`src/rtl/instruction_fetch.sv`:
```
// Fetch stage: owns the PC, drives the instruction ROM address and registers
// each returned byte into the IR, with stall, jump redirect and halt handling.
module instruction_fetch #(
    parameter int ADDR_WIDTH = 4,
    parameter int DATA_WIDTH = 8,
    parameter int RESET_PC   = 0,
    parameter int WRAP_EN    = 1
) (
    input  logic                  clk,
    input  logic                  reset,
    output logic [ADDR_WIDTH-1:0] imem_addr,
    input  logic [DATA_WIDTH-1:0] imem_data,
    input  logic                  stall,
    input  logic                  jump_valid,
    input  logic [ADDR_WIDTH-1:0] jump_target,
    output logic [DATA_WIDTH-1:0] instr,
    output logic [ADDR_WIDTH-1:0] instr_pc,
    output logic                  instr_valid,
    output logic                  halted,
    output logic [7:0]            fetch_count
);

    typedef enum logic {FETCH, HALTED} state_t;

    localparam logic [ADDR_WIDTH-1:0] PC_INIT = ADDR_WIDTH'(RESET_PC);
    localparam logic [ADDR_WIDTH-1:0] PC_LAST = '1;

    state_t                state;
    logic [ADDR_WIDTH-1:0] pc;

    assign imem_addr = pc;

    always_ff @(posedge clk) begin
        if (reset) begin
            state       <= FETCH;
            pc          <= PC_INIT;
            instr       <= '0;
            instr_pc    <= '0;
            instr_valid <= 1'b0;
            halted      <= 1'b0;
            fetch_count <= 8'd0;
        end else begin
            case (state)
                FETCH: begin
                    if (jump_valid) begin
                        // Redirect flushes the byte fetched this cycle; a jump to the
                        // live instruction's own address is the halt idiom.
                        pc          <= jump_target;
                        instr_valid <= 1'b0;
                        if (instr_valid && (jump_target == instr_pc)) begin
                            state  <= HALTED;
                            halted <= 1'b1;
                        end
                    end else if (!stall) begin
                        instr       <= imem_data;
                        instr_pc    <= pc;
                        instr_valid <= 1'b1;
                        if (fetch_count != 8'hFF)
                            fetch_count <= fetch_count + 8'd1;
                        // Without wrap, the last address is still issued, then fetch stops.
                        if ((WRAP_EN == 0) && (pc == PC_LAST)) begin
                            state  <= HALTED;
                            halted <= 1'b1;
                        end else begin
                            pc <= pc + 1'b1;
                        end
                    end
                end
                HALTED: begin
                    instr_valid <= 1'b0;
                end
                default: state <= FETCH;
            endcase
        end
    end

endmodule

```
`config.mk`:
```
export PLATFORM = ihp-sg13g2
export DESIGN_NAME = instruction_fetch
export DESIGN_NICKNAME = d
export VERILOG_FILES = /design/src/rtl/instruction_fetch.sv
export SDC_FILE = /design/constraint.sdc
export NUM_CORES = 1
export LEC_CHECK = 0
export BUFFER_PORTS_ARGS = -buffer_cell sg13g2_buf_2
export CORE_UTILIZATION = 47
export DETAILED_ROUTE_END_ITERATION = 16
export PLACE_DENSITY = 0.77
export SLEW_MARGIN = 20
export SYNTH_ARGS = -nofsm -noshare
export SYNTH_HDL_FRONTEND = slang
export SYNTH_SLANG_ARGS = --single-unit
```
`constraint.sdc`:
```
create_clock -name clk -period 1.1 [get_ports clk]
set_clock_uncertainty 0.15 [all_clocks]
set_input_delay 0.22 -clock clk [delete_from_list [all_inputs] [get_ports clk]]
set_output_delay 0.22 -clock clk [all_outputs]
set_load 0.05 [all_outputs]
```
==> results of run 1 <==
==> power by group <==
| part | internal (mW) | switching [mW] |
|---|---|---|
| combinational | 0.0684 | 0.129 |
| clock | 0.191 | 0.201 |
| sequential | 1.36 | 0.0190 |
| total | 1.62 | 0.349 |
==> final timing paths <==
check	end	slack, ns	cells after the start	start
setup / recovery	fetch_count[5]	0.03	5	state
hold reg to reg	halted	0.15	2	halted
setup reg to reg	fetch_count[5]	0.03	5	state
hold / removal	instr[0]	0.04	3	imem_data[0]
==> timing repair <==
action,4_1_cts,5_1_grt
setup buffers,0,2
gates resized for setup,0,6
setup endpoints to repair,0,12
==> metal layers <==
layer / global-route usage (%) / up-vias / wire [um]
Metal5: 0 / - / 0
Metal4: 0.128 / 0 / 99
Metal3: 9.12 / 18 / 2010
Metal2: 17.6 / 571 / 3060
Metal1: - / 700 / -
==> layout make-up <==
class	instances	area, sq um	area share (%)
Sequential cell	27	1330	40.8
Multi-Input combinational cell	110	1040	31.8
Timing Repair Buffer	66	577	17.7
Tie cell	27	196	6.01
Clock buffer	7	87.1	2.67
Inverter	5	27.2	0.834
Clock inverter	1	5.44	0.167
==> sequential cells by signal, summed over array words and instances, names as in the netlist <==
name / flops
fetch_count: 8
halted: 1
imem_addr: 4
instr: 8
instr_pc: 4
instr_valid: 1
state: 1
==> cell usage in the layout (no fill, tap or decap), drive strengths merged <==
cell | Yosys | routed
nand4 | 1 | 1
dfrbpq | 27 | 27
and3 | 2 | 2
or3 | 1 | 1
o21ai | 8 | 8
buf | 7 | 73
nor4 | 2 | 2
a21oi | 26 | 26
and2 | 3 | 3
nand2b | 2 | 2
xor2 | 4 | 4
tiehi | 1 | 27
nor2 | 6 | 6
and4 | 3 | 3
nand3 | 7 | 7
nor3 | 12 | 12
nor2b | 3 | 3
nand2 | 27 | 27
a22oi | 1 | 1
a21o | 2 | 2
inv | 5 | 6
==> worst max-delay path: cells and delay by family, from the launching register on <==
| kind | cells | cell delay [ns] |
|---|---|---|
| buffers and inverters | 1 | 0.11 |
| and+or+nand+nor | 4 | 0.47 |
| DFF | 1 | 0.20 |
==> logic make-up after synthesis <==
group,after synthesis,synth area share (%)
and+or+nand+nor,69,25.2
AOI/OAI and AO/OA,37,14.2
DFF,27,54.4
buffers and inverters,12,3.58
xor gates and xnor gates,4,2.39
other,1,0.298
==> metrics by stage <==
stage	TNS [ns]	total power, mW
after floorplan	0	1.51
after global placement	-0.183	1.59
after detailed placement	-0.626	1.59
after CTS	0	1.98
after global routing	-0.0323	2.03
final	0	1.97
==> impl_metrics.csv, run 1 <==
group,metric,value,unit
status,status,"finished, final reports clean",
grt,grtUsageTotal,6.45,%
clocking,cts_buffers,5,
finish,drive_gt1_share,25.5,%
floorplanning,boundaryPins,42,
synth,syn_inst,150,
sta,rsz0062_at_grt,"yes",
sta,max_freq,0.935,GHz
finish,fill_cells,239,
synth,yosysTopAreaCellShare,54.4,%
sta,drv_fanout,0,
pwr,p_leak,118,nW
grt,gr-total-overflow,0,
floorplanning,start_util,50.0,%
critical_path,end_kind,"flop",
clocking,clk_latency,0.20,ns
grt,grt_max_degree,9,
routing,dr.first_iter.drc_count,47,
synth,yosysWarningCount,1,
floorplanning,die_w,107,um
floorplanning,die-area,0.0114,sq mm
synth,synth_area_leaders,"dfrbpq_1 (54%), a21oi_1 (9.7%), nand2_1 (8.1%), nor3_1 (3.7%), o21ai_1 (3.0%)",
clocking,cts-root-buf,"buf_4",
sta,relSlewSlack,93.0,%
routing,drtPass1Iterations,4,
finish,nets,258,
floorplanning,taps,0,
pwr,ir_worst_vdd,0.00479,V
floorplanning,die_h,107,um
place,dp.cells,233,
routing,route.vias.total,1289,
synth,synth_ff_type,"dfrbpq_1",
sta,period_needed,1.07,ns
routing,viasPerCell,5.30,
routing,drc,0,
sta,hold_viol,0,
critical_path,critPathLaunchType,"flop",
sta,holdWs,0.0439,ns
synth,yosys.area.top_type,"dfrbpq_1",
grt,antenna_found_initial,0,
clocking,cts_tree,"built",
synth,avgSynthCellArea,16.2,sq um
finish,syn_to_final_growth,34.1,%
floorplanning,core-area,0.00487,sq mm
clocking,clk_pin_slew,0.05,ns
clocking,holdBufCountCts,0,
clocking,clock_sinks,27,
floorplanning,rows,18,
critical_path,worst_path_max_delay_cell,"dfrbpq_2",
finish,final_util,67.0,%
sta,final.setup.worst_slack,0.0308,ns
routing,wl,5170,um
synth,synth_commonest_cells,"dfrbpq_1 (27), nand2_1 (27), a21oi_1 (26), nor3_1 (10), o21ai_1 (8)",
finish,postLayoutCellArea,0.00326,sq mm
clocking,cts.htree.levels,2,
place,gp_congestion,0.546,
grt,grt_pass1_vias,1271,
synth,netlist_area,0.00243,sq mm
critical_path,crit_type,"flop to flop",
sta,maxSlewViolCount,0,
place,post-place-ws,-0.0858,ns
routing,wl_per_cell,21.3,um
clocking,cts_max_path_buffers,2,
pwr,power_density,604,mW/mm^2
finish,num_antenna_cells,0,
critical_path,crit_chain,"or3_1, nor3_2, buf_1, nor2_1, nor3_2",
routing,ant_nets,0,
place,placed_cell_area,0.00313,sq mm
finish,final_cells,243,
critical_path,critPathRequiredTime,1.01,ns
place,io_buffer_count,41,
sta,worst-slew-pin-transition,0.177,ns
critical_path,cp_max_fo,5,
min_path,hp-class,"input pin to flop",
grt,grt_pass1_wl,7960,um
critical_path,max_stage_delay,0.20,ns
synth,ys_ff_latch,27,
sta,period_share,97.2,%
critical_path,crit_arrival,0.98,ns
critical_path,critPathMostFrequentCell,"nor3_2",
place,dpl.hpwl,4220,um
synth,ys_seq_area_share,54.4,%
sta,finalSetupViolations,0,
run,drv_cap,0,
synth,ys_types,24,
Note: power is estimated with default switching activity, not from simulation.
==> run 2: changes to the inputs <==
--- a/config.mk
+++ b/config.mk
@@ -6,9 +6,10 @@
 export NUM_CORES = 1
 export LEC_CHECK = 0
 export BUFFER_PORTS_ARGS = -buffer_cell sg13g2_buf_2
+export CORE_MARGIN = 35
 export CORE_UTILIZATION = 47
 export DETAILED_ROUTE_END_ITERATION = 16
-export PLACE_DENSITY = 0.77
+export PLACE_DENSITY = 0.84
 export SLEW_MARGIN = 20
 export SYNTH_ARGS = -nofsm -noshare
 export SYNTH_HDL_FRONTEND = slang
==> impl_metrics.csv, run 2 (same netlist as run 1, synthesis figures left out) <==
group,metric,value,unit
finish,fill_cells,260,
sta,relSlewSlack,93.3,%
clocking,cts_buffers,5,
grt,grtUsageTotal,3.78,%
finish,syn_to_final_growth,32.4,%
pwr,power.internal,1.62,mW
place,placed_cell_area,0.00311,sq mm
routing,wl_per_cell,23.6,um
grt,gr-total-overflow,0,
critical_path,reg2regPathDepth,4,
clocking,holdBufCountCts,0,
routing,wl_metal3,2340,um
critical_path,critPathRequiredTime,0.73,ns
pwr,p_leak,116,nW
critical_path,critPathLaunchType,"flop",
pwr,p_switching,349,uW
critical_path,crit_type,"flop to primary output",
place,gp_congestion,0.521,
grt,grt_max_degree,9,
sta,maxSlewViolCount,0,
critical_path,cp_max_fo,7,
min_path,hold_depth,2,
routing,route.vias.total,1233,
routing,drc,0,
floorplanning,start_util,50.0,%
sta,period_needed,1.07,ns
pwr,power_frac_seq,70.0,%
grt,antenna_found_initial,0,
floorplanning,core-area,0.00487,sq mm
clocking,cts_tree,"built",
critical_path,crit_arrival,0.70,ns
sta,period_share,97.4,%
sta,hold_viol,0,
finish,num_antenna_cells,0,
pwr,ir_worst_vdd,0.00632,V
routing,ant_nets,0,
floorplanning,die_h,142,um
sta,finalSetupViolations,0,
min_path,hp-class,"input pin to flop",
clocking,cts.htree.levels,2,
sta,max_freq,0.933,GHz
clocking,cts-root-buf,"buf_4",
status,status,"finished, final reports clean",
floorplanning,boundaryPins,42,
place,dpl.hpwl,4640,um
pwr,total_power,1.97,mW
finish,mostFrequentLayoutCells,"buf_2 (43), nand2_1 (27), tiehi (27), a21oi_1 (26), dfrbpq_1 (23)",
run,drv_cap,0,
finish,drive_gt1_share,25.0,%
finish,nets,251,
routing,viasPerCell,5.22,
finish,postLayoutCellArea,0.00322,sq mm
routing,wl_metal2,3110,um
finish,mostFrequentLayoutCell,"buf_2",
sta,drv_fanout,0,
routing,dr.first_iter.drc_count,90,
floorplanning,taps,0,
pwr,power_frac_clock,19.9,%
sta,worst-slew-pin-transition,0.169,ns
routing,metal4_length,120,um
floorplanning,rows,18,
grt,grt_pass1_vias,1204,
clocking,clk_latency,0.20,ns
pwr,combPwrFrac,10.0,%
clocking,cts_max_path_buffers,2,
finish,largestRegisters,"fetch_count (8), instr (8)",
place,io_buffer_count,41,
clocking,clk_pin_slew,0.05,ns
critical_path,end_kind,"primary output",
floorplanning,die-area,0.0201,sq mm
pwr,power_density,612,mW/mm^2
grt,grt_pass1_wl,8240,um
pwr,sw_frac_of_total,17.7,%
floorplanning,die_w,142,um
routing,drtPass1Iterations,4,
clocking,clock_sinks,27,
routing,wl,5570,um
==> run 2: cell count changes in the layout (fill, tap and decap cells not counted), sizes merged <==
cell  previous run  this run
buf             73        66
==> run 2: worst paths after layout <==
path	from	slack (ns)	to
min reg2reg	instr[6]	0.15	instr[6]
min	jump_valid	0.02	instr_valid
max reg2reg	state	0.05	fetch_count[6]
max	fetch_count[5]	0.03	fetch_count[5]
==> run 2: power by group through the flow <==
stage / clock [mW] / sequential [mW] / combinational (mW)
3_5_place_dp: 0 / 1.40 / 0.198
4_1_cts: 0.406 / 1.38 / 0.199
2_1_floorplan: 0 / 1.45 / 0.0680
3_3_place_gp: 0 / 1.40 / 0.195
6_report: 0.393 / 1.38 / 0.198
5_1_grt: 0.430 / 1.38 / 0.216
==> run 2: layout make-up <==
| type | count | area, sq um | share of cell area [%] |
|---|---|---|---|
| repair buffers | 59 | 561 | 17.4 |
| multi-input cells | 110 | 1020 | 31.5 |
| inverters | 5 | 27.2 | 0.845 |
| tie cells | 27 | 196 | 6.08 |
| clock inverters | 1 | 5.44 | 0.169 |
| flip-flops and latches | 27 | 1330 | 41.3 |
| clock buffers | 7 | 87.1 | 2.70 |
==> run 2: per-layer routing <==
layer,global-route usage [%],part of all wire (%)
Metal2,9.52,56
Metal3,5.97,42
Metal4,0,2.2
Metal5,0,0
==> run 2: what timing repair did <==
| action | CTS | global route |
|---|---|---|
| setup buffers | 0 | 0 |
| setup endpoints to repair | 0 | 3 |
| gates resized for setup | 0 | 3 |
==> run 2: critical path, cell delays in order, from the launching register on <==
cell,delay (ns)
dfrbpq_1,0.19
buf_1,0.14
buf_4,0.17
==> run 2: metrics by stage <==
stage / hold WS [ns] / util [%] / instances / setup slack [ns] / setup TNS [ns]
5_1_grt: 0.0171 / 66.2 / 236 / -0.0159 / -0.0159
3_5_place_dp: 0.143 / 64.0 / 228 / -0.0589 / -0.295
4_1_cts: 0.0198 / 65.9 / 236 / 0.0112 / 0
6_report: 0.0247 / 66.2 / 236 / 0.0286 / 0
3_3_place_gp: 0.134 / 64.0 / 228 / -0.0201 / -0.0237
2_1_floorplan: 0.176 / - / 176 / 0.00123 / 0
